$ cat config.mk
export PLATFORM = asap7
export DESIGN_NAME = rv_alu_iter
export DESIGN_NICKNAME = d
export VERILOG_FILES = /design/src/rtl/rv_alu_iter.sv
export SDC_FILE = /design/constraint.sdc
export NUM_CORES = 1
export LEC_CHECK = 0
export ABC_AREA = 1
export ABC_CLOCK_PERIOD_IN_PS = 440
export BUFFER_PORTS_ARGS = -buffer_cell BUFx2_ASAP7_75t_R
export CAP_MARGIN = 10
export CORE_MARGIN = 1
export CORE_UTILIZATION = 60
export CORNER = BC
export CTS_CLUSTER_DIAMETER = 20
export DETAILED_ROUTE_END_ITERATION = 16
export GPL_ROUTABILITY_DRIVEN = 0
export PLACE_DENSITY = 0.79
export SLEW_MARGIN = 30
export SYNTH_ARGS = -nofsm -noshare
export SYNTH_HDL_FRONTEND = slang
export SYNTH_SLANG_ARGS = --single-unit
$ cat constraint.sdc
# times in ps, capacitances in fF
create_clock -name clk -period 440 [get_ports clk]
set_input_delay 110 -clock clk [delete_from_list [all_inputs] [get_ports clk]]
set_output_delay 110 -clock clk [all_outputs]
set_load 2 [all_outputs]
$ cat src/rtl/rv_alu_iter.sv
// Execute-stage integer ALU with valid/ready handshakes and an iterative shifter.
// Define RV_ALU_FAST_SHIFT_EN for a single-cycle barrel shifter instead.
module rv_alu_iter #(
  parameter int XLEN       = 32,
  parameter int SHAMT_STEP = 1
) (
  input  logic            clk,
  input  logic            rst_n,
  input  logic            in_valid,
  output logic            in_ready,
  input  logic [2:0]      funct3,
  input  logic            alt,
  input  logic            is_imm,
  input  logic [XLEN-1:0] src_a,
  input  logic [XLEN-1:0] src_b,
  output logic            out_valid,
  input  logic            out_ready,
  output logic [XLEN-1:0] out_result,
  output logic            busy
);

  localparam int SHW = $clog2(XLEN);
  localparam logic [SHW:0] STEP = (SHW+1)'(SHAMT_STEP);

`ifdef RV_ALU_FAST_SHIFT_EN
  localparam bit FAST = 1'b1;
`else
  localparam bit FAST = 1'b0;
`endif

  typedef enum logic [1:0] {
    IDLE,
    SHIFT,
    DONE
  } state_t;

  state_t            state;
  logic [XLEN-1:0]   sh_val;
  logic [SHW-1:0]    sh_cnt;
  logic              sh_left;
  logic              sh_arith;

  logic [SHW-1:0]    shamt;
  logic              is_shift;
  logic              accept;
  logic              lt_s;
  logic              lt_u;
  logic signed [XLEN-1:0] sra_in;
  logic [XLEN-1:0]   alu_res;

  logic [SHW:0]      cnt_w;
  logic [SHW:0]      step;
  logic [SHW:0]      cnt_rem;
  logic signed [XLEN-1:0] sra_it;
  logic [XLEN-1:0]   sh_next;

  assign in_ready  = (state == IDLE) ||
                     ((state == DONE) && out_ready);
  assign out_valid = (state == DONE);
  assign busy      = (state == SHIFT);
  assign accept    = in_valid && in_ready;

  assign shamt    = src_b[SHW-1:0];
  assign is_shift = (funct3[1:0] == 2'b01);
  assign lt_s     = $signed(src_a) < $signed(src_b);
  assign lt_u     = src_a < src_b;
  assign sra_in   = $signed(src_a) >>> shamt;

  always_comb begin
    alu_res = '0;
    unique case (funct3)
      3'b000: alu_res = (!is_imm && alt) ?
                        src_a - src_b : src_a + src_b;
      3'b001: alu_res = FAST ? src_a << shamt : src_a;
      3'b010: alu_res = {{(XLEN-1){1'b0}}, lt_s};
      3'b011: alu_res = {{(XLEN-1){1'b0}}, lt_u};
      3'b100: alu_res = src_a ^ src_b;
      3'b101: begin
        if (!FAST)
          alu_res = src_a;
        else if (alt)
          alu_res = sra_in;
        else
          alu_res = src_a >> shamt;
      end
      3'b110: alu_res = src_a | src_b;
      3'b111: alu_res = src_a & src_b;
      default: alu_res = '0;
    endcase
  end

  // Last iteration may be shorter than SHAMT_STEP.
  assign cnt_w   = {1'b0, sh_cnt};
  assign step    = (cnt_w > STEP) ? STEP : cnt_w;
  assign cnt_rem = cnt_w - step;
  assign sra_it  = $signed(sh_val) >>> step;

  always_comb begin
    sh_next = sh_val >> step;
    if (sh_left)
      sh_next = sh_val << step;
    else if (sh_arith)
      sh_next = sra_it;
  end

  always_ff @(posedge clk or negedge rst_n) begin
    if (!rst_n) begin
      state      <= IDLE;
      out_result <= '0;
      sh_val     <= '0;
      sh_cnt     <= '0;
      sh_left    <= 1'b0;
      sh_arith   <= 1'b0;
    end else if (accept) begin
      if (!FAST && is_shift && (shamt != '0)) begin
        state    <= SHIFT;
        sh_val   <= src_a;
        sh_cnt   <= shamt;
        sh_left  <= !funct3[2];
        sh_arith <= alt;
      end else begin
        state      <= DONE;
        out_result <= alu_res;
      end
    end else if (state == SHIFT) begin
      sh_val <= sh_next;
      sh_cnt <= cnt_rem[SHW-1:0];
      if (cnt_rem == '0) begin
        state      <= DONE;
        out_result <= sh_next;
      end
    end else if ((state == DONE) && out_ready) begin
      state <= IDLE;
    end
  end

endmodule

## Word level (Yosys, flattened, before mapping)

Cells that the tools add are included.

| operators by class | value |
|---|---|
| bitwise logic cells | 3 |
| reduce and logical (&&, ||, !) cells | 19 |
| equality and inequality tests | 13 |
| magnitude comparators | 3 |
| shifts and indexed selects | 3 |
| $add $sub $neg | 3 |
| muxes and demuxes | 20 |

Operators with widths:

| kind | number |
|---|---|
| 32-bit two-way mux | 10 |
| 32-bit one-hot mux with 7 select lines | 1 |
| 32-bit less-than comparator | 2 |
| 32-bit adder | 1 |
| 32-bit bitwise AND | 1 |
| 32-bit OR | 1 |
| 32-bit by 5-bit << shifter with 32-bit output | 1 |
| 32-bit by 5-bit right shift with 32-bit output | 1 |
| 32-bit by 5-bit >>> shifter with 32-bit output | 1 |
| 32-bit subtractor | 1 |
| 32-bit XOR | 1 |
| 5-bit two-way mux | 4 |
| 3-bit == test (second input constant) | 4 |
| 2-bit two-way mux | 5 |
| 3-bit by 2-bit == test with 1-bit output (second input constant) | 2 |
| 6-bit zero test | 1 |
| 2-bit AND reduction | 3 |
| 5-bit by 5-bit subtractor with 6-bit output | 1 |
| 5-bit by 1-bit > comparator with 1-bit output (second input constant) | 1 |
| 5-bit nonzero test | 1 |
| 2-bit by 1-bit == test with 1-bit output (second input constant) | 2 |
| 1-bit logical AND | 4 |
| 2-bit nonzero test | 2 |
| 3-bit by 1-bit == test with 1-bit output (second input constant) | 1 |
| 11 further kinds | 12 |

| word-level totals | value |
|---|---|
| register bits | 73 |
| input bits | 73 |
| word-level logic and storage cells | 70 |
| output and inout bits | 35 |

## Logic depth before layout (Yosys ltp)

Gate-level depths: netlist of run 1.

| depth | value |
|---|---|
| depth in word-level cells | 8 |
| depth in mapped cells | 15 |
| mapped depth without buffers | 14 |

## Worst setup path after synthesis of run 1

Ideal clock, no wire load.

| timing path | value |
|---|---|
| kind | in2reg |
| start point | input port src_a[1] |
| end point | register out_result[20] |
| arrival | 297.9 ps |
| slack | 127.2 ps |
| library setup time | 15.0 ps |
| stages on the path | 13 |
| required time | 425.0 ps |
| buffers on the path | 1 |
| path through | BUFx2 -> INVx1 -> FAx1 -> INVx1 -> OAI21x1 -> NAND3x1 -> AOI21x1 -> NOR2x1 -> NOR2x1 -> OAI21x1 -> AOI21x1 -> OAI21x1 -> AOI21x1 |

| on the way | value |
|---|---|
| longest elaborated chain between the ends | 5 |
| elaborated cells between the ends (all ways) | 6 |
| those cells by class | add/sub (2); mux (4) |

RTL lines:

| what | line | text |
|---|---|---|
| from (decl) | 14 | `input logic [XLEN-1:0] src_a,` |
| 32-bit adder or 32-bit subtractor (tied branches) | 73 | `src_a - src_b : src_a + src_b;` |
| 32-bit two-way mux (*) | 72 | `3'b000: alu_res = (!is_imm && alt) ?` |
| 32-bit one-hot mux with 7 select lines (*) | 71 | `unique case (funct3)` |
| 32-bit two-way mux (*) | 115 | `if (!FAST && is_shift && (shamt != '0)) begin` |
| 32-bit two-way mux (*) | 114 | `end else if (accept) begin` |
| to (signal assigned) | 123 | `out_result <= alu_res;` |
| to (signal assigned) | 130 | `out_result <= sh_next;` |
| to (decl) | 18 | `output logic [XLEN-1:0] out_result,` |

Every way passes the cells marked *; elsewhere a longest branch is shown, timed or not. The select of a mux whose other input is x is not followed.
A chain may end at the register's enable or synchronous reset.

## Worst setup path in the final report of run 1

| timing path | value |
|---|---|
| start point | input port out_ready |
| end point | register sh_cnt[2] |

| on the way | value |
|---|---|
| longest elaborated chain between the ends | 5 |
| elaborated cells between the ends (all ways) | 7 |
| those cells by class | eq/ne (1); mux (1); reduce/logical (5) |

RTL lines:

| what | line | text |
|---|---|---|
| from (decl) | 17 | `input logic out_ready,` |
| 1-bit logical AND (*) | 58 | `((state == DONE) && out_ready);` |
| 1-bit logical OR (*) | 57 | `assign in_ready = (state == IDLE) \|\|` |
| 1-bit logical AND (*) | 61 | `assign accept = in_valid && in_ready;` |
| 2-bit by 1-bit inequality test with 1-bit output (no source line) or 2-bit nonzero test (tied branches) | n/a |  |
| 2-bit AND reduction (no source line) | n/a |  |
| to (signal assigned) | 118 | `sh_cnt <= shamt;` |
| to (signal assigned) | 127 | `sh_cnt <= cnt_rem[SHW-1:0];` |
| to (decl) | 39 | `logic [SHW-1:0] sh_cnt;` |

Every way passes the cells marked *; elsewhere a longest branch is shown, timed or not.

==> reports/summary.txt, run 1 <==
outcome: finished clean
startpoint types: input port
FF-to-FF End: sh_cnt[2]
setup ws final: 121 ps
CP Data Required Time: 473 ps
max incr delay on CP: 47 ps
I/O Buffers: 107
Arrival @ worst endpoint: 353 ps
Finish-stage setup viols: 0
IO Pins: 108
Sw Share: 0.466
r2r worst-path depth: 8
Sw Pwr: 1010 µW
TritonCTS Sinks: 73
M2 WL: 1560 µm
worst-path maximum fanout: 23
Yosys warnings: 1
post-cts repair resize count: 0
RSZ-0062 raised after global routing: no
clock-pin slew on the worst setup and hold paths: 17 ps
total global routing overflow: 0
DP Wirelength: 3920 µm
Hold Crit Class: flop to flop
vias in the first global route: 13,900
final WL: 4790 µm
Clk pwr share: 0.084
Detail Route M4 WL: 734 µm
Setup WS pre-CTS: 78.5 ps
Die Y: 19.6 µm
Clk Latency, worst-skew pair: 49 ps
drt pass-1 iters: 4
setup TNS: 0 ps
PD cells: 11,100 mW/mm²
first-pass GRT wire length: 7280 µm
ys async rst share: 1.00
share of layout cells above drive strength 1: 0.223
placed inst area: 193 µm²
ANT nets after route: 0
CTS Buf Count: 9
Layout Area Growth over Synthesis: 4.97%
CP Capture Point: sh_cnt[2]
routed vias/inst: 7.89
wire length on M3: 2370 µm
first-iteration detailed-routing DRC count: 300
# rows: 64
Vias: 15,600
Util after Layout: 0.643
Sequential Power Share: 0.248
mapped cell area: 186 µm²
fill cell count: 1,778
Slew Viols, Final: 0
multi-input logic area: 137 µm²
Fmax: 3.13 GHz
Horiz. Die Dim: 19.6 µm
antenna cells: 0
Max transition margin: 0.468
Pint: 1150 µW
Initial Util: 0.612
CTS Hold Bufs: 0
leak pwr: 0.108 µW
cell taking the most area after synthesis: DFFASRHQNx1
gr usage total: 0.150
Final Cell Area: 195 µm²
synth unique cells: 41
Area contributors post-synth: DFFASRHQNx1 15%, AOI21x1 12%, OAI21x1 11%
crit path capture type: flop
R2R Setup Slk: 141 ps
setup bufs post-CTS: 0
final hold violation count: 0
top cell type's share of synthesized area: 0.149
register bit total from synthesis: 73
critical setup path kind: input port to flop
register area: 27.7 µm²
CP cell instances: BUFx2 -> OA21x2 -> AND2x2 -> AND3x1 -> NOR2x1 -> INVx1 -> BUFx6f -> OAI21x1 -> AOI22x1
fin crit share: 0.726
Mean Syn Cell Area: 0.107 µm²
FF-to-FF Start: state[1]
Clock Path Buffers: 2
largest net degree at the start of global routing: 63
register area share after synthesis: 0.149
measured slew at the worst slew-check pin: 170 ps
DRC viols: 0
Logic pwr share: 0.668
minimum clock period: 319 ps
Core Box Area: 303 µm²
clock skew: 3.14 ps
Root Buffer: BUFx4
VDD IR max: 6.30 mV
# H-tree levels: 3
worst hold margin: 39.6 ps
crit path from: out_ready
Total Nets Final: 1,917
number of max-cap violations: 0
Post-synth top flop: DFFASRHQNx1
die area: 384 µm²
DR WL/cell: 2.43 µm
count leader, synth: INVx1
Post-synth top cells: 265 x INVx1, 210 x NAND2x1, 202 x NOR2x1
Post-Synthesis Cells: 1,730
CTS tree: built
Worst path slowest cell: INVx1
[state kept, by name (all words and copies together) (netlist names)]
| signal | flops |
|---|---|
| sh_cnt | 5 |
| sh_left | 1 |
| state | 2 |
| sh_arith | 1 |
| out_result | 32 |
| sh_val | 32 |
[final cells by class]
cell class              count  area share
multi-input cells        1283       0.702
flip-flops and latches     73       0.142
inverters                 275      0.0625
repair buffers            127      0.0493
well taps                 128      0.0191
tie cells                  73      0.0164
clock buffers              12     0.00748
clock inverters             4     0.00150
[placed cells by master (no fill, tap or decap), types with 16 or more instances in the layout]
| cell type | instances |
|---|---|
| AO21x1 | 127 |
| TIEHIx1 | 73 |
| AOI22x1 | 19 |
| NOR2x1 | 202 |
| OA21x2 | 33 |
| NOR3x1 | 16 |
| BUFx2 | 108 |
| AOI21x1 | 185 |
| AND2x2 | 96 |
| DFFASRHQNx1 | 73 |
| XOR2x2 | 25 |
| OA211x2 | 24 |
| OAI21x1 | 175 |
| NAND2x1 | 210 |
| XNOR2x2 | 27 |
| AO221x1 | 28 |
| INVx1 | 264 |
| BUFx3 | 19 |
[power by group through the flow]
stage	clock, µW	sequential (µW)	combinational (µW)
after global placement	0	541	1410
final	181	535	1440
after floorplan	0	524	1250
after global routing	187	541	1500
after CTS	179	534	1430
after detailed placement	0	540	1430
[per-layer routing]
| layer | share of wire | GRT usage |
|---|---|---|
| M2 | 0.33 | 0.346 |
| M3 | 0.49 | 0.311 |
| M4 | 0.15 | 0.0383 |
| M5 | 0.028 | 0.0305 |
| M6 | 0 | 0 |
| M7 | 0 | 0 |
[worst min path at each step]
stage | from | end | slack (ps) | depth (start not counted)
final | out_result[4] | out_result[4] | 40 | 1
after floorplan | sh_cnt[1] | sh_cnt[1] | 38 | 1
after global routing | out_result[4] | out_result[4] | 41 | 1
after detailed placement | out_result[4] | out_result[4] | 40 | 1
after CTS | out_result[4] | out_result[4] | 40 | 1
after global placement | out_result[0] | out_result[0] | 40 | 1
[through the flow]
stage / power [µW] / cells
floorplan: 1770 / 1802
global placement: 1950 / 1959
detailed placement: 1970 / 1959
CTS: 2150 / 1975
global route: 2230 / 1975
finish: 2160 / 1975
[kinds of logic after synthesis]
| group | count (synthesis) | synth area share |
|---|---|---|
| buf+inv | 373 | 0.114 |
| other cells | 1 | 0.000235 |
| xor+xnor | 52 | 0.0449 |
| flops | 73 | 0.149 |
| simple gates | 599 | 0.303 |
| fa+ha+maj | 5 | 0.00432 |
| compound gates | 627 | 0.384 |
[worst max-delay path, delay by kind of cell]
kind / cells / cell delay, ps
AO/OA/AOI/OAI: 3 / 43
AND/OR/NAND/NOR: 3 / 97
buffers and inverters: 3 / 89
(Power assumes the default switching activity.)
==> run 2, diff against run 1 <==
==> config.mk (replaced) <==
export PLATFORM = asap7
export DESIGN_NAME = rv_alu_iter
export DESIGN_NICKNAME = d
export VERILOG_FILES = /design/src/rtl/rv_alu_iter.sv
export SDC_FILE = /design/constraint.sdc
export NUM_CORES = 1
export LEC_CHECK = 0
export ABC_AREA = 0
export ABC_CLOCK_PERIOD_IN_PS = 270
export BUFFER_PORTS_ARGS = -buffer_cell BUFx2_ASAP7_75t_R
export CAP_MARGIN = 10
export CORE_MARGIN = 1
export CORE_UTILIZATION = 56
export CORNER = BC
export CTS_CLUSTER_DIAMETER = 20
export DETAILED_ROUTE_END_ITERATION = 16
export GPL_ROUTABILITY_DRIVEN = 0
export PLACE_DENSITY = 0.78
export SLEW_MARGIN = 30
export SYNTH_ARGS = -nofsm -noshare
export SYNTH_HDL_FRONTEND = slang
export SYNTH_SLANG_ARGS = --single-unit
==> constraint.sdc (replaced) <==
# times in ps, capacitances in fF
create_clock -name clk -period 270 [get_ports clk]
set_input_delay 67.5 -clock clk [delete_from_list [all_inputs] [get_ports clk]]
set_output_delay 67.5 -clock clk [all_outputs]
set_load 2 [all_outputs]
==> reports/summary.txt, run 2 <==
outcome: finished with violations
failing checks: setup timing
drt pass-1 iters: 4
RSZ-0062 raised after global routing: yes
Hold Crit Class: input port to async pin
final hold violation count: 0
GRT M3 Usage: 0.313
Setup WS pre-CTS: -66.4 ps
count leader, synth: AO21x1
startpoint types: input port
Arrival @ worst endpoint: 318 ps
TritonCTS Sinks: 73
Clock Path Buffers: 2
register bit total from synthesis: 73
GR peak layer: M2
r2r worst-path depth: 8
Mean Syn Cell Area: 0.114 µm²
ys async rst share: 1.00
first-pass GRT wire length: 7310 µm
most frequent cells in the layout: 296 x BUFx3, 179 x AO21x1, 127 x INVx1
Horiz. Die Dim: 19.0 µm
commonest non-fill, non-tap cell in the layout: BUFx3
critical setup path kind: input port to flop
cell taking the most area after synthesis: DFFASRHQNx1
die area: 360 µm²
Finish-stage setup viols: 10
dpl cells: 1,938
Slew Viols, Final: 0
antenna cells: 0
routed vias/inst: 8.04
DR WL/cell: 2.46 µm
Util after Layout: 0.716
first-iteration detailed-routing DRC count: 520
CP Data Required Time: 303 ps
M2 Usage GRT: 0.373
PD cells: 20,300 mW/mm²
share of layout cells above drive strength 1: 0.520
Root Buffer: BUFx4
leak pwr: 0.131 µW
Fmax: 3.52 GHz
minimum clock period: 284 ps
Total Nets Final: 1,908
vias in the first global route: 14,000
CTS tree: built
synth unique cells: 48
ANT nets after route: 0
fin crit share: 1.05
Vias: 15,800
Post-Synthesis Cells: 1,421
M4 GRT Util: 0.0513
DRC viols: 0
setup ws final: -14.2 ps
Layout Area Growth over Synthesis: 25.7%
Core Box Area: 284 µm²
Die Y: 19.0 µm
Yosys warnings: 1
crit path capture type: flop
gr usage total: 0.158
Post-synth top cells: 181 x AO21x1, 132 x INVx1, 128 x AND2x2
DP Wirelength: 3960 µm
# rows: 62
# H-tree levels: 3
worst-path maximum fanout: 4
clock skew: 3.29 ps
register area share after synthesis: 0.171
measured slew at the worst slew-check pin: 181 ps
VDD IR max: 7.11 mV
clock-pin slew on the worst setup and hold paths: 18 ps
final non-filler cell total: 1,962
Post-synth top flop: DFFASRHQNx1
Top Registers: out_result: 32 flops, sh_val: 32 flops, sh_cnt: 5 flops
Area contributors post-synth: DFFASRHQNx1 17%, AO21x1 9.8%, AND2x2 6.9%
number of max-cap violations: 0
IO Pins: 108
mapped cell area: 162 µm²
Initial Util: 0.569
total global routing overflow: 0
Clk Latency, worst-skew pair: 48 ps
worst hold margin: 30.1 ps
largest net degree at the start of global routing: 74
final WL: 4820 µm
CTS Buf Count: 9
Max transition margin: 0.435
setup TNS: -64.6 ps
top cell type's share of synthesized area: 0.171
I/O Buffers: 107
[run 2: changes by cell type in the layout (fill, tap and decap cells not counted), sizes merged, moves of 67 or more]
cell	previous run	this run
OA211	24	91
NAND2	223	90
NOR2	215	40
OAI21	175	23
INV	279	134
AOI21	185	39
BUF	139	461
[run 2: path summary, 6_finish.rpt]
kind	end	from	slack, ps
max	out_result[24]	src_b[0]	-14
min	sh_val[27]	rst_n	30
max reg2reg	out_result[24]	sh_cnt[2]	9
min reg2reg	out_result[26]	out_result[26]	39
max in group asynchronous	sh_cnt[1]	rst_n	183
min in group clk	out_result[26]	out_result[26]	39
[run 2: where the power goes]
group	internal [µW]	switching (µW)	total, µW
logic	1520	1390	2910
registers	719	145	863
clock network	199	151	350
[run 2: final cells by class]
class	count	area [µm²]
Clock buffer	14	2.03
Clock inverter	2	0.160
Fill cell	1473	80.7
Inverter	132	5.92
Multi-Input combinational cell	1097	120
Sequential cell	73	27.7
Tap cell	124	3.62
Tie cell	73	3.19
Timing Repair Buffer	447	40.8
[run 2: timing repair]
| action | in CTS | in global routing |
|---|---|---|
| pin swaps | 25 | 18 |
| hold buffers | 0 | 0 |
| setup buffers | 4 | 4 |
| endpoints found under the setup margin | 17 | 11 |
| resized for setup | 20 | 3 |
[run 2: kinds of logic after synthesis]
kind of cell | Yosys count | share of synthesized area
other cells | 1 | 0.000271
flops | 73 | 0.171
xor+xnor | 59 | 0.0587
fa+ha+maj | 60 | 0.0496
compound gates | 530 | 0.378
simple gates | 448 | 0.249
buf+inv | 250 | 0.0933
[run 2: metal layers]
metal,wire [µm],up-vias,share of wire
M1,-,5825,-
M2,1490,8291,0.31
M3,2280,1515,0.47
M4,907,145,0.19
M5,133,4,0.028
M6,9,0,0.0019
M7,0,-,0
[run 2: critical path: stages]
cell,delay (ps)
BUFx12f,10
AND2x4,14
FAx1,15
INVx1,16
AO221x1,28
AO31x2,18
AO21x1,20
AO32x1,26
AO21x1,18
OA31x2,19
XOR2x2,23
AO221x1,20
OA211x2,19
[run 2: metrics by stage]
stage / power [µW] / instance area, µm²
floorplan: 3120 / 169
CTS: 4090 / 203
detailed placement: 3730 / 200
global placement: 3690 / 200
global route: 4230 / 203
finish: 4120 / 203
